File: src/rtl/program_loader_if.sv
// Byte-stream in / memory-write out bundle for the program loader.
// slave = the loader itself, master = the byte source and memory side.
interface program_loader_if #(
  parameter int DataWidth = 16,
  parameter int AddrWidth = 8
);
  logic [7:0]           Rx_Data;
  logic                 Rx_Valid;
  logic                 Rx_Ready;
  logic [AddrWidth-1:0] Mem_Addr;
  logic [DataWidth-1:0] Mem_Data;
  logic                 Mem_Wr;
  logic                 CPU_Hold;
  logic                 Done;
  logic                 Err;

  modport slave (
    input  Rx_Data, Rx_Valid,
    output Rx_Ready, Mem_Addr, Mem_Data, Mem_Wr, CPU_Hold, Done, Err
  );

  modport master (
    output Rx_Data, Rx_Valid,
    input  Rx_Ready, Mem_Addr, Mem_Data, Mem_Wr, CPU_Hold, Done, Err
  );
endinterface

File: src/rtl/program_loader.sv
// Frame-driven program memory writer: SYNC, ADDR, COUNT, COUNT words (MSB first), CHK.
// Holds the CPU in reset while a frame loads; words are written with a one-cycle strobe.
module program_loader #(
  parameter int         DataWidth     = 16,
  parameter int         AddrWidth     = 8,
  parameter logic [7:0] SyncByte      = 8'hA5,
  parameter int         TimeoutCycles = 1024
) (
  input  logic            Clk,
  input  logic            Reset,
  program_loader_if.slave bus
);
  localparam int BPW = DataWidth / 8;
  localparam int BW  = (BPW > 1) ? $clog2(BPW) : 1;
  localparam int IW  = $clog2(TimeoutCycles + 1);

  typedef enum logic [2:0] {S_IDLE, S_ADDR, S_COUNT, S_DATA, S_WRITE, S_CHK} state_t;

  state_t               state;
  logic                 rx_ready;
  logic [AddrWidth-1:0] addr, mem_addr;
  logic [DataWidth-1:0] word, mem_data;
  logic [7:0]           cnt, sum;
  logic [BW-1:0]        bidx;
  logic [IW-1:0]        idle;
  logic                 mem_wr, cpu_hold, done, err;

  logic                 acc;
  logic [DataWidth-1:0] word_nxt;
  logic [7:0]           sum_nxt;
  logic                 in_frame;

  always_comb begin
    acc      = bus.Rx_Valid & rx_ready;
    word_nxt = (word << 8) | DataWidth'(bus.Rx_Data);
    sum_nxt  = sum + bus.Rx_Data;
    in_frame = (state == S_ADDR) || (state == S_COUNT) || (state == S_DATA) || (state == S_CHK);
  end

  always_ff @(posedge Clk or negedge Reset) begin
    if (!Reset) begin
      state    <= S_IDLE;
      rx_ready <= 1'b1;
      addr     <= '0;
      mem_addr <= '0;
      word     <= '0;
      mem_data <= '0;
      cnt      <= '0;
      sum      <= '0;
      bidx     <= '0;
      idle     <= '0;
      mem_wr   <= 1'b0;
      cpu_hold <= 1'b0;
      done     <= 1'b0;
      err      <= 1'b0;
    end else begin
      mem_wr <= 1'b0;
      done   <= 1'b0;
      case (state)
        S_IDLE: if (acc && bus.Rx_Data == SyncByte) begin
          state    <= S_ADDR;
          cpu_hold <= 1'b1;
          err      <= 1'b0;
          sum      <= '0;
          idle     <= '0;
        end
        S_ADDR: if (acc) begin
          addr  <= bus.Rx_Data[AddrWidth-1:0];
          sum   <= sum_nxt;
          idle  <= '0;
          state <= S_COUNT;
        end
        S_COUNT: if (acc) begin
          cnt   <= bus.Rx_Data;
          sum   <= sum_nxt;
          idle  <= '0;
          bidx  <= '0;
          state <= (bus.Rx_Data == 8'd0) ? S_CHK : S_DATA;
        end
        S_DATA: if (acc) begin
          sum  <= sum_nxt;
          idle <= '0;
          word <= word_nxt;
          // Last byte of the word: present the write on this same edge so the
          // strobe lands in the cycle right after the byte is accepted.
          if (bidx == BW'(BPW - 1)) begin
            mem_addr <= addr;
            mem_data <= word_nxt;
            mem_wr   <= 1'b1;
            rx_ready <= 1'b0;
            state    <= S_WRITE;
          end else begin
            bidx <= bidx + 1'b1;
          end
        end
        S_WRITE: begin
          addr     <= addr + 1'b1;
          cnt      <= cnt - 8'd1;
          bidx     <= '0;
          idle     <= '0;
          rx_ready <= 1'b1;
          state    <= (cnt == 8'd1) ? S_CHK : S_DATA;
        end
        S_CHK: if (acc) begin
          if (sum_nxt == 8'd0) done <= 1'b1;
          else                 err  <= 1'b1;
          sum      <= sum_nxt;
          idle     <= '0;
          cpu_hold <= 1'b0;
          state    <= S_IDLE;
        end
        default: begin
          state    <= S_IDLE;
          rx_ready <= 1'b1;
          cpu_hold <= 1'b0;
        end
      endcase

      // Inter-byte watchdog; only reachable when no byte moved this cycle.
      if (in_frame && !acc) begin
        if (idle == IW'(TimeoutCycles - 1)) begin
          err      <= 1'b1;
          cpu_hold <= 1'b0;
          idle     <= '0;
          state    <= S_IDLE;
        end else begin
          idle <= idle + 1'b1;
        end
      end
    end
  end

  assign bus.Rx_Ready = rx_ready;
  assign bus.Mem_Addr = mem_addr;
  assign bus.Mem_Data = mem_data;
  assign bus.Mem_Wr   = mem_wr;
  assign bus.CPU_Hold = cpu_hold;
  assign bus.Done     = done;
  assign bus.Err      = err;
endmodule

File: src/flat_wrapper.sv
// flat-port wrapper written by rule: the top's interface ports become plain ports
module program_loader_flat 
#(
  parameter int         DataWidth     = 16,
  parameter int         AddrWidth     = 8,
  parameter logic [7:0] SyncByte      = 8'hA5,
  parameter int         TimeoutCycles = 1024
)
  (Clk, Reset, bus_Rx_Data, bus_Rx_Valid, bus_Rx_Ready, bus_Mem_Addr, bus_Mem_Data, bus_Mem_Wr, bus_CPU_Hold, bus_Done, bus_Err);
  program_loader_if #(.DataWidth(DataWidth), .AddrWidth(AddrWidth)) bus_i ();
  input  logic Clk;
  input  logic Reset;
  input wire logic [$bits(bus_i.Rx_Data)-1:0] bus_Rx_Data;
  input wire logic [$bits(bus_i.Rx_Valid)-1:0] bus_Rx_Valid;
  output wire logic [$bits(bus_i.Rx_Ready)-1:0] bus_Rx_Ready;
  output wire logic [$bits(bus_i.Mem_Addr)-1:0] bus_Mem_Addr;
  output wire logic [$bits(bus_i.Mem_Data)-1:0] bus_Mem_Data;
  output wire logic [$bits(bus_i.Mem_Wr)-1:0] bus_Mem_Wr;
  output wire logic [$bits(bus_i.CPU_Hold)-1:0] bus_CPU_Hold;
  output wire logic [$bits(bus_i.Done)-1:0] bus_Done;
  output wire logic [$bits(bus_i.Err)-1:0] bus_Err;
  assign bus_i.Rx_Data = bus_Rx_Data;
  assign bus_i.Rx_Valid = bus_Rx_Valid;
  assign bus_Rx_Ready = bus_i.Rx_Ready;
  assign bus_Mem_Addr = bus_i.Mem_Addr;
  assign bus_Mem_Data = bus_i.Mem_Data;
  assign bus_Mem_Wr = bus_i.Mem_Wr;
  assign bus_CPU_Hold = bus_i.CPU_Hold;
  assign bus_Done = bus_i.Done;
  assign bus_Err = bus_i.Err;
  program_loader #(.DataWidth(DataWidth), .AddrWidth(AddrWidth), .SyncByte(SyncByte), .TimeoutCycles(TimeoutCycles)) u_core (.Clk(Clk), .Reset(Reset), .bus(bus_i));
endmodule
File: config.mk
export PLATFORM = asap7
export DESIGN_NAME = program_loader_flat
export DESIGN_NICKNAME = d
export VERILOG_FILES = /design/src/rtl/program_loader_if.sv /design/src/rtl/program_loader.sv /design/src/flat_wrapper.sv
export SDC_FILE = /design/constraint.sdc
export NUM_CORES = 1
export LEC_CHECK = 0
export ABC_AREA = 1
export BUFFER_PORTS_ARGS = -buffer_cell BUFx2_ASAP7_75t_R
export CORE_ASPECT_RATIO = 0.5
export CORE_MARGIN = 1
export CORE_UTILIZATION = 45
export CORNER = BC
export DETAILED_ROUTE_END_ITERATION = 8
export GPL_ROUTABILITY_DRIVEN = 0
export PLACE_DENSITY = 0.76
export SYNTH_ARGS = -nofsm -noshare
export SYNTH_HDL_FRONTEND = slang
export SYNTH_SLANG_ARGS = --single-unit
File: constraint.sdc
# times in ps, capacitances in fF
create_clock -name Clk -period 286 [get_ports Clk]
set_clock_uncertainty 15 [all_clocks]
set_input_delay 28.6 -clock Clk [delete_from_list [all_inputs] [get_ports Clk]]
set_output_delay 28.6 -clock Clk [all_outputs]
set_load 5 [all_outputs]
==> results of run 1 <==
-- worst paths after layout --
path                                 start                     end  slack (ps)  cells after the start
max in group asynchronous            Reset           u_core.sum[4]         185                      3
hold reg to reg            u_core.idle[10]         u_core.idle[10]          22                      1
setup / recovery             u_core.sum[1]          u_core.bus.Err          43                     10
min in group Clk            bus_Rx_Data[3]  u_core.bus.Mem_Data[3]           2                      3
hold / removal                       Reset          u_core.addr[3]          -2                      2
setup reg to reg             u_core.sum[1]          u_core.bus.Err          43                     10
-- cell type report --
class                   count  area, µm²
inverters                  85       3.94
multi-input cells         315       33.8
tie cells                  76       3.32
repair buffers             53       3.98
clock buffers              10       1.09
clock inverters             6      0.773
fillers                   779       73.1
flip-flops and latches     76       28.8
well taps                  64       1.87
-- Yosys cell counts, drive strengths merged --
library cell | count | area, µm²
AO221 | 5 | 0.729
AO21 | 39 | 3.43
OA211 | 2 | 0.233
OR2 | 1 | 0.0875
INV | 85 | 3.94
DFFASRHQN | 76 | 28.8
NAND2 | 52 | 4.90
TIEHI | 1 | 0.0437
AND3 | 17 | 1.63
AO32 | 3 | 0.350
NOR2 | 80 | 7.52
AND2 | 8 | 0.875
OAI21 | 18 | 2.10
OR4 | 3 | 0.306
AOI22 | 1 | 0.146
XOR2 | 18 | 2.92
AO22 | 7 | 0.919
OR5 | 1 | 0.117
AOI211 | 1 | 0.175
XNOR2 | 6 | 0.962
NAND3 | 2 | 0.321
OAI22 | 13 | 1.90
FA | 1 | 0.204
OR3 | 2 | 0.190
BUF | 22 | 2.33
NOR3 | 1 | 0.160
AOI21 | 12 | 1.40
AND4 | 3 | 0.306
OA21 | 19 | 1.94
-- flip-flops by register name (all words and copies together), names as in the netlist --
| signal | flops |
|---|---|
| u_core.bus.Mem_Data | 16 |
| u_core.idle | 11 |
| u_core.addr | 8 |
| u_core.bus.Mem_Addr | 8 |
| u_core.cnt | 8 |
| u_core.sum | 8 |
| u_core.word | 8 |
| u_core.state | 3 |
| u_core.bidx | 1 |
| u_core.bus.CPU_Hold | 1 |
| u_core.bus.Done | 1 |
| u_core.bus.Err | 1 |
| u_core.bus.Mem_Wr | 1 |
| u_core.bus.Rx_Ready | 1 |
-- power breakdown --
part	internal (mW)	total, mW	switching [mW]
clock network	0.107	0.267	0.160
registers	0.456	0.565	0.110
logic	0.236	0.517	0.281
total	0.798	1.35	0.551
-- metrics by stage --
| step | total power, mW | hold WS [ps] |
|---|---|---|
| 3_5_place_dp | 1.09 | 22.0 |
| 2_1_floorplan | 1.03 | -12.2 |
| 4_1_cts | 1.35 | 0.0731 |
| 3_3_place_gp | 1.08 | 21.6 |
| 5_1_grt | 1.39 | 0.301 |
| 6_report | 1.35 | -1.51 |
-- metal layers --
layer	track usage, %	wire [µm]
M5	1.96	32
M2	16.5	453
M4	2.16	127
M3	15.6	608
M7	0	0
M6	0	0
-- what timing repair did --
action / in CTS / in global routing
gates resized for setup: 0 / 0
endpoints found under the hold margin: 54 / 0
hold buffers: 10 / 0
-- critical path, stage by stage (launching register included) --
cell and delay (ps):
DFFASRHQNx1_ASAP7_75t_R 64, INVx3_ASAP7_75t_R 15, FAx1_ASAP7_75t_R 21, INVx1_ASAP7_75t_R 14, OAI21x1_ASAP7_75t_R 18, OAI21x1_ASAP7_75t_R 13
XOR2x2_ASAP7_75t_R 28, NOR2x1_ASAP7_75t_R 10, NAND2x1_ASAP7_75t_R 13, OAI21x1_ASAP7_75t_R 9, NAND2x1_ASAP7_75t_R 8
-- cell families (layout without fill, tap and decap cells) --
family | after synthesis | count (layout) | share of synthesized area [%]
and+or+nand+nor | 170 | 170 | 23.8
AOI/OAI and AO/OA | 120 | 120 | 19.3
buffers and inverters | 107 | 154 | 9.09
DFF | 76 | 76 | 41.8
xor gates and xnor gates | 24 | 24 | 5.63
adders and majority gates | 1 | 1 | 0.296
other | 1 | 76 | 0.0635
==> parameters.txt, run 1 <==
Parameter                              Value

Logic synthesis
  Synth unique cells    44
  Number of register bits inferred by synthesis    76
  Post-synthesis average cell area    0.138 µm²
  Seq/Total Area, Yosys    41.8%
  Mapped cell area    68.9 µm²
  Number of standard cells after synthesis    499
  Warnings, synthesis    1

Power
  Leakage power of the design    41.2 nW
  Power per Cell Area    17400 nW/µm²
  Worst voltage drop across the vdd grid    4610 µV

Route
  Routed vias    4574
  Detailed Routing Iterations Pass 1    3
  Number of nets with antenna violations after routing    0
  Total Routed Length    1220 µm
  Routed len/inst    1.78 µm
  Avg Vias per Cell    6.68
  DRT iter0 DRCs    66
  Drc violations    0

Global route
  Vias in the first global route    4359
  Global-route wire length before repair    2010 µm
  Global-route total usage across every layer    7.45%
  GRT overflow    0
  Pin count of the biggest net entering global routing    41

Cells and area
  Final layout net count    628
  Total non-filler cell area in the finished layout    77.6 µm²
  Final core utilization    51.5%
  Commonest non-fill, non-tap cells in the layout    INVx1_ASAP7_75t_R, DFFASRHQNx1_ASAP7_75t_R, TIEHIx1_ASAP7_75t_R
  Final std cells w/o fill    685
  Share of final-layout standard cells stronger than drive strength 1    24.2%
  ANT cells    0
  Layout overhead on the synthesized area    12.6%

Placement
  Detailed placer's ending HPWL    906 µm
  Pre-CTS setup slack    46.8 ps
  Area after DPL    75.0 µm²
  Number of placed cells counting well taps    659
  Number of I/O port buffers    39

Run status
  Run status    complete, but fails checks
  Violated checks    hold timing

STA
  Setup repair after global routing missed its margin    false
  Period Utilization, post-route    85.0%
  Least-Margin Pin Slew    131 ps
  Setup TNS    0 ps
  Worst Hold Margin    -1.51 ps
  Maximum operating frequency    4110 MHz
  Min setup slack post-route    42.9 ps
  Number of hold-slack violations in the final timing report    5
  Final setup violation count    0
  Final slew viol count    0
  Crit path time final    243 ps
  Max transition margin    59.1%

Floorplanning
  Core area    151 µm²
  Horizontal die dimension    19.5 µm
  IO Count    40
  Standard-cell row count    32
  Die height    10.8 µm
  Total Die Area    210 µm²
  Effective utilization at floorplan    45.7%

Clocking
  CTS tree    built
  Cts bufs inserted    9
  Clock slew seen by the registers of the worst setup and hold paths    20 ps
  Clock latency reported for the late side of the worst-skew pair    48 ps
  Clock Tree Buf Depth    2
  Clock sink total    76
  Root buf cell    BUFx4_ASAP7_75t_R
  Maximum level of the CTS H-tree    3
  Postcts setup bufs    0

Critical path
  Startpoint class of the critical path    register
  Top fanout value on the critical path    5
  Arrival time of the worst setup path    262 ps
  Worst setup path category    reg2reg
  CP Data Required Time    305 ps
  CP endpoint kind    register

Min path
  Tightest Hold Check Type    in2async

Run
  Max-capacitance violation count    0
Note: power is estimated with default switching activity, not from simulation.
==> inputs of run 2 (changes only) <==
clock period = 310 ps   (was 286 ps; I/O delays follow)
==> parameters.txt, run 2 (synthesis gave the netlist of run 1 again) <==
Parameter                              Value

Cells and area
  Layout overhead on the synthesized area    12.4%
  Footprint of the flip-flops and latches    28.8 µm² (unchanged)
  Final layout net count    630 (+0.32%)
  Commonest non-fill, non-tap cells in the layout    INVx1_ASAP7_75t_R, DFFASRHQNx1_ASAP7_75t_R, TIEHIx1_ASAP7_75t_R
  Flip-flop count of the largest register, all copies and words added    16 (unchanged)
  Final std cells w/o fill    687 (+0.29%)
  ANT cells    0 (unchanged)
  Filler cells    780 (+0.13%)
  Total area of multi-input combinational cells    33.8 µm² (unchanged)
  Share of final-layout standard cells stronger than drive strength 1    24.4% (+0.24 points)
  Total non-filler cell area in the finished layout    77.5 µm² (-0.11%)
  Final core utilization    51.4% (-0.058 points)

Placement
  Number of placed cells counting well taps    658 (-0.15%)
  Pre-CTS setup slack    69.7 ps (+22.8 ps)
  Number of I/O port buffers    39 (unchanged)
  Area after DPL    74.9 µm² (-0.12%)
  Detailed placer's ending HPWL    891 µm (-1.7%)

Floorplanning
  Die height    10.8 µm (unchanged)
  Total Die Area    210 µm² (unchanged)
  Standard-cell row count    32 (unchanged)
  Effective utilization at floorplan    45.7% (unchanged)
  Horizontal die dimension    19.5 µm (unchanged)
  IO Count    40 (unchanged)
  Core area    151 µm² (unchanged)

Min path
  Min-Delay Path Depth    3
  Hold_sp    bus_Rx_Data[3]
  Tightest Hold Check Type    in2reg
  End of the worst hold path    u_core.bus.Mem_Data[3]

Clocking
  CTS tree    built
  Clock slew seen by the registers of the worst setup and hold paths    21 ps (about the same)
  Clock latency reported for the late side of the worst-skew pair    48 ps (about the same)
  Quantity of gates resized following cts    0 (unchanged)
  Clock Tree Buf Depth    2 (unchanged)
  Hold-fix buffer count after cts    12 (+2)
  Cts bufs inserted    9 (unchanged)
  Postcts setup bufs    0 (unchanged)
  Maximum level of the CTS H-tree    3 (unchanged)
  Root buf cell    BUFx4_ASAP7_75t_R
  Clock sink total    76 (unchanged)

STA
  Least-Margin Pin Slew    76.7 ps (-54.1 ps)
  Setup TNS    0 ps (unchanged)
  Crit path time final    245 ps (+1.61 ps)
  Maximum operating frequency    4090 MHz (-0.66%)
  Worst Hold Margin    3.74 ps (+5.24 ps)
  Number of hold-slack violations in the final timing report    0 (-5)
  Final setup violation count    0 (unchanged)
  Max transition margin    76.0% (+17 points)
  Setup repair after global routing missed its margin    false
  Final slew viol count    0 (unchanged)
  Period Utilization, post-route    78.9% (-6.1 points)
  Min setup slack post-route    65.3 ps (+22.4 ps)

Power
  Power per Cell Area    16000 nW/µm² (-7.9%)
  Share of power burned in registers    42.0% (about the same)
  Combinational group share of total power    38.5% (+0.2 points)
  Sum of internal, switching and leakage power    1.24 mW (-8.0%)
  Worst voltage drop across the vdd grid    3770 µV (-18%)
  Clock network fraction of design power    19.5% (-0.3 points)
  Leakage power of the design    41.2 nW (about the same)
  Switching part of the total power    40.7% (-0.14 points)
  Switching pwr    0.505 mW (-8.3%)
  Cell internal power dissipation    0.736 mW (-7.8%)

Global route
  GRT overflow    0 (unchanged)
  Global-route total usage across every layer    7.44% (about the same)
  Vias in the first global route    4224 (-3.1%)
  Global-route wire length before repair    2000 µm (-0.20%)
  Pin count of the biggest net entering global routing    38 (-7.3%)

Critical path
  Worst flop-to-flop path startpoint    u_core.sum[1]
  Startpoint class of the critical path    register
  CP Data Required Time    329 ps (+24 ps)
  R2R setup slack    65 ps (+22 ps)
  Worst setup path category    reg2reg
  Top fanout value on the critical path    5 (unchanged)
  CP endpoint kind    register
  Length in cells of the worst reg-to-reg path    10 (unchanged)
  Endpoint of the most critical register-to-register path    u_core.bus.Done
  Arrival time of the worst setup path    264 ps (+2 ps)

Route
  Routed vias    4499 (-1.6%)
  Total Routed Length    1210 µm (-1.1%)
  Routed len/inst    1.76 µm (-1.4%)
  Detailed Routing Iterations Pass 1    4 (+1)
  Drc violations    0 (unchanged)
  DRT iter0 DRCs    135 (+100%)
  Number of nets with antenna violations after routing    0 (unchanged)
  Avg Vias per Cell    6.55 (-1.9%)

Run
  Max-capacitance violation count    0 (unchanged)

Run status
  Run status    complete, no violations
[run 2: cell types whose count changed in the layout (fill, tap and decap cells not counted)]
cell | before | now
CKINVDCx5p33_ASAP7_75t_R | 1 | 0
INVx3_ASAP7_75t_R | 5 | 4
INVx4_ASAP7_75t_R | 0 | 2
BUFx3_ASAP7_75t_R | 3 | 2
BUFx2_ASAP7_75t_R | 49 | 52
[run 2: layout make-up]
type                       instances  share of cell area (%)
inverter                          85                    5.08
timing repair buffer              55                    5.30
tap                               64                    2.41
clock buffer                      10                    1.41
multi-input combinational        315                    43.6
tie                               76                    4.29
sequential                        76                    37.2
clock inverter                     6                   0.715
[run 2: worst max-delay path, stage by stage (launching register included)]
cell and delay [ps]:
DFFASRHQNx1_ASAP7_75t_R 64, INVx3_ASAP7_75t_R 12, FAx1_ASAP7_75t_R 25, INVx1_ASAP7_75t_R 13, OAI21x1_ASAP7_75t_R 14, NOR2x1_ASAP7_75t_R 14
OAI21x1_ASAP7_75t_R 14, XOR2x1_ASAP7_75t_R 21, NAND2x1_ASAP7_75t_R 12, NOR2x1_ASAP7_75t_R 11, AND2x4_ASAP7_75t_R 14
[run 2: worst max-delay path by stage]
stage / from / endpoint / slack [ps] / depth (start not counted)
finish: u_core.sum[1] / u_core.bus.Done / 65 / 10
global route: u_core.sum[1] / u_core.bus.Done / 57 / 10
CTS: u_core.sum[1] / u_core.bus.Done / 67 / 10
detailed placement: bus_Rx_Data[0] / u_core.bus.Done / 70 / 12
global placement: bus_Rx_Data[0] / u_core.bus.Done / 72 / 12
floorplan: u_core.sum[0] / u_core.bus.Done / 83 / 10
[run 2: power by group through the flow]
stage	registers [mW]	clock network, mW	logic, mW
2_1_floorplan	0.510	0	0.444
4_1_cts	0.521	0.244	0.478
3_5_place_dp	0.530	0	0.473
3_3_place_gp	0.529	0	0.469
6_report	0.521	0.242	0.478
5_1_grt	0.528	0.255	0.500
[run 2: metal layers]
layer  vias to the layer above  global-route usage [%]  wire length [µm]
M7                           -                       0                 0
M6                           0                       0                 0
M5                           0                    1.71                28
M4                          36                    1.92               117
M3                         229                    15.3               591
M2                        2489                    17.3               470
M1                        1745                       -                 -
==> inputs of run 3 (changes only) <==
PLACE_DENSITY = 0.78   (was 0.76)
clock period = 200 ps   (was 310 ps; I/O delays follow)
==> parameters.txt, run 3 (synthesis gave the netlist of run 1 again) <==
Parameter                              Value

Critical path
  Critical path's top delay family    simple AND/OR/NAND/NOR gates
  Worst flop-to-flop path startpoint    u_core.sum[0]
  Top fanout value on the critical path    2 (-3)
  Worst setup path category    reg2reg
  Crit-path slowest cell    DFFASRHQNx1_ASAP7_75t_R
  CP Data Required Time    221 ps (-108 ps)
  Endpoint of the most critical register-to-register path    u_core.bus.Done
  Length in cells of the worst reg-to-reg path    10 (unchanged)
  Delay of the slowest cell on the worst path    50 ps (-14 ps)
  R2R setup slack    -21 ps (-86 ps)
  CP endpoint kind    register
  Arrival time of the worst setup path    243 ps (-21 ps)
  Number of buffers and inverters on the critical path    1 (-1)
  Cells traversed along the worst timing path    NOR2x2 -> FAx1 -> BUFx3 -> NAND2x1 -> AOI21x1 -> OAI21x1 -> NOR2x1 -> NAND2x1 -> NOR2x1 -> AND2x4
  Startpoint class of the critical path    register

Clocking
  Cts bufs inserted    9 (unchanged)
  Root buf cell    BUFx4_ASAP7_75t_R
  Clock latency reported for the late side of the worst-skew pair    48 ps (about the same)
  Clock sink total    76 (unchanged)
  Clock slew seen by the registers of the worst setup and hold paths    19 ps (-2 ps)
  Clock Tree Buf Depth    2 (unchanged)
  CTS tree    built
  Maximum level of the CTS H-tree    3 (unchanged)

Placement
  Number of placed cells counting well taps    707 (+7.4%)
  Number of I/O port buffers    39 (unchanged)
  Detailed placer's ending HPWL    941 µm (+5.6%)

STA
  Setup repair after global routing missed its margin    true
  Period Utilization, post-route    111% (+32 points)
  Crit path time final    221 ps (-23.6 ps)
  Least-Margin Pin Slew    80.7 ps (+3.99 ps)
  Final slew viol count    0 (unchanged)
  Number of hold-slack violations in the final timing report    0 (unchanged)
  Worst Hold Margin    1.71 ps (-2.03 ps)
  Final setup violation count    10 (+10)
  Setup TNS    -62.3 ps (-62.3 ps)
  Min setup slack post-route    -21.1 ps (-86.4 ps)
  Max transition margin    74.8% (-1.2 points)
  Maximum operating frequency    4520 MHz (+11%)

Global route
  GRT overflow    0 (unchanged)
  M3 track demand over resource    15.1% (-0.18 points)
  Most crowded layer after global routing    M2
  M2 global-route usage    18.2% (+0.91 points)
  Vias in the first global route    4482 (+6.1%)
  Global-route wire length before repair    2090 µm (+4.5%)
  Pin count of the biggest net entering global routing    33 (-13%)
  M4 usage    1.83% (-0.092 points)
  Global-route total usage across every layer    7.64% (+0.20 points)

Route
  Routed vias    4861 (+8.0%)
  DRT iter0 DRCs    108 (-20%)
  Number of nets with antenna violations after routing    0 (unchanged)
  Avg Vias per Cell    6.41 (-2.1%)
  Routed len/inst    1.67 µm (-5.0%)
  Detailed Routing Iterations Pass 1    3 (-1)
  Total Routed Length    1270 µm (+4.8%)
  Drc violations    0 (unchanged)

Floorplanning
  Effective utilization at floorplan    45.7% (unchanged)
  Core area    151 µm² (unchanged)
  Total Die Area    210 µm² (unchanged)
  Standard-cell row count    32 (unchanged)
  Horizontal die dimension    19.5 µm (unchanged)
  Die height    10.8 µm (unchanged)
  IO Count    40 (unchanged)

Cells and area
  Flip-flop count of the largest register, all copies and words added    16 (unchanged)
  Commonest non-fill, non-tap cells in the layout    DFFASRHQNx1_ASAP7_75t_R, TIEHIx1_ASAP7_75t_R, INVx1_ASAP7_75t_R
  Layout overhead on the synthesized area    23.0%
  Final std cells w/o fill    758 (+10%)
  Final layout net count    702 (+11%)
  Share of final-layout standard cells stronger than drive strength 1    33.0% (+8.6 points)
  ANT cells    0 (unchanged)

Power
  Leakage power of the design    50.3 nW (+22%)
  Power per Cell Area    24300 nW/µm² (+52%)
  Worst voltage drop across the vdd grid    7400 µV (+96%)

Min path
  Hold_sp    bus_Rx_Data[0]
  End of the worst hold path    u_core.word[0]
  Min-Delay Path Depth    4 (+1)
  Tightest Hold Check Type    in2reg

Run
  Max-capacitance violation count    0 (unchanged)

Run status
  Run status    complete, but fails checks
  Violated checks    setup timing
==> run 3: how the worst max path moves through the flow <==
stage	slack, ps	cells after the start	endpoint	from
floorplan	-25	10	u_core.bus.Done	u_core.sum[0]
global placement	-13	11	u_core.bus.Done	u_core.sum[0]
detailed placement	-18	11	u_core.bus.Done	u_core.sum[0]
CTS	-18	11	u_core.bus.Done	u_core.sum[0]
global route	-28	10	u_core.bus.Done	u_core.sum[0]
finish	-21	10	u_core.bus.Done	u_core.sum[0]
==> run 3: what timing repair did <==
action,4_1_cts,5_1_grt
endpoints found under the hold margin,41,0
setup buffers,8,11
setup endpoints to repair,12,36
cloned,0,1
hold buffers,16,0
resized for setup,0,6
pin swaps,7,14
==> run 3: stage by stage <==
step,utilization (%),power [mW],setup slack (ps),cell area [µm²]
after detailed placement,53.0,1.66,-17.7,79.9
after global placement,53.0,1.65,-13.0,79.9
after global routing,56.3,2.13,-27.6,84.8
after CTS,55.3,2.04,-18.5,83.4
final,56.3,2.06,-21.1,84.8
after floorplan,-,1.48,-24.6,72.6
==> run 3: area by class of cell <==
| class | count | area, µm² |
|---|---|---|
| Clock buffer | 10 | 1.15 |
| Clock inverter | 5 | 0.423 |
| Fill cell | 767 | 65.9 |
| Inverter | 85 | 3.97 |
| Multi-Input combinational cell | 315 | 34.3 |
| Sequential cell | 76 | 28.8 |
| Tap cell | 64 | 1.87 |
| Tie cell | 76 | 3.32 |
| Timing Repair Buffer | 127 | 11.0 |
==> run 3: worst register-to-register path: cells and delay by family (launching register included) <==
kind,cells,stage delay (ps)
and+or+nand+nor,6,69
buffers and inverters,1,19
adders and majority gates,1,34
DFF,1,50
AOI/OAI and AO/OA,2,22
==> run 3: report_power, final <==
group | total, mW | switching [mW] | internal, mW | leakage, nW
Sequential | 0.789 | 0.137 | 0.652 | 8.56
Combinational | 0.901 | 0.458 | 0.442 | 40.5
Clock | 0.370 | 0.213 | 0.157 | 1.22
Total | 2.06 | 0.809 | 1.25 | 50.3
==> run 3: per-layer routing <==
metal	wire, µm	up-vias	share of wire [%]
M7	0	-	0
M6	0	0	0
M4	115	32	9.1
M3	613	252	48
M1	-	1889	-
M2	500	2688	39
M5	37	0	2.9
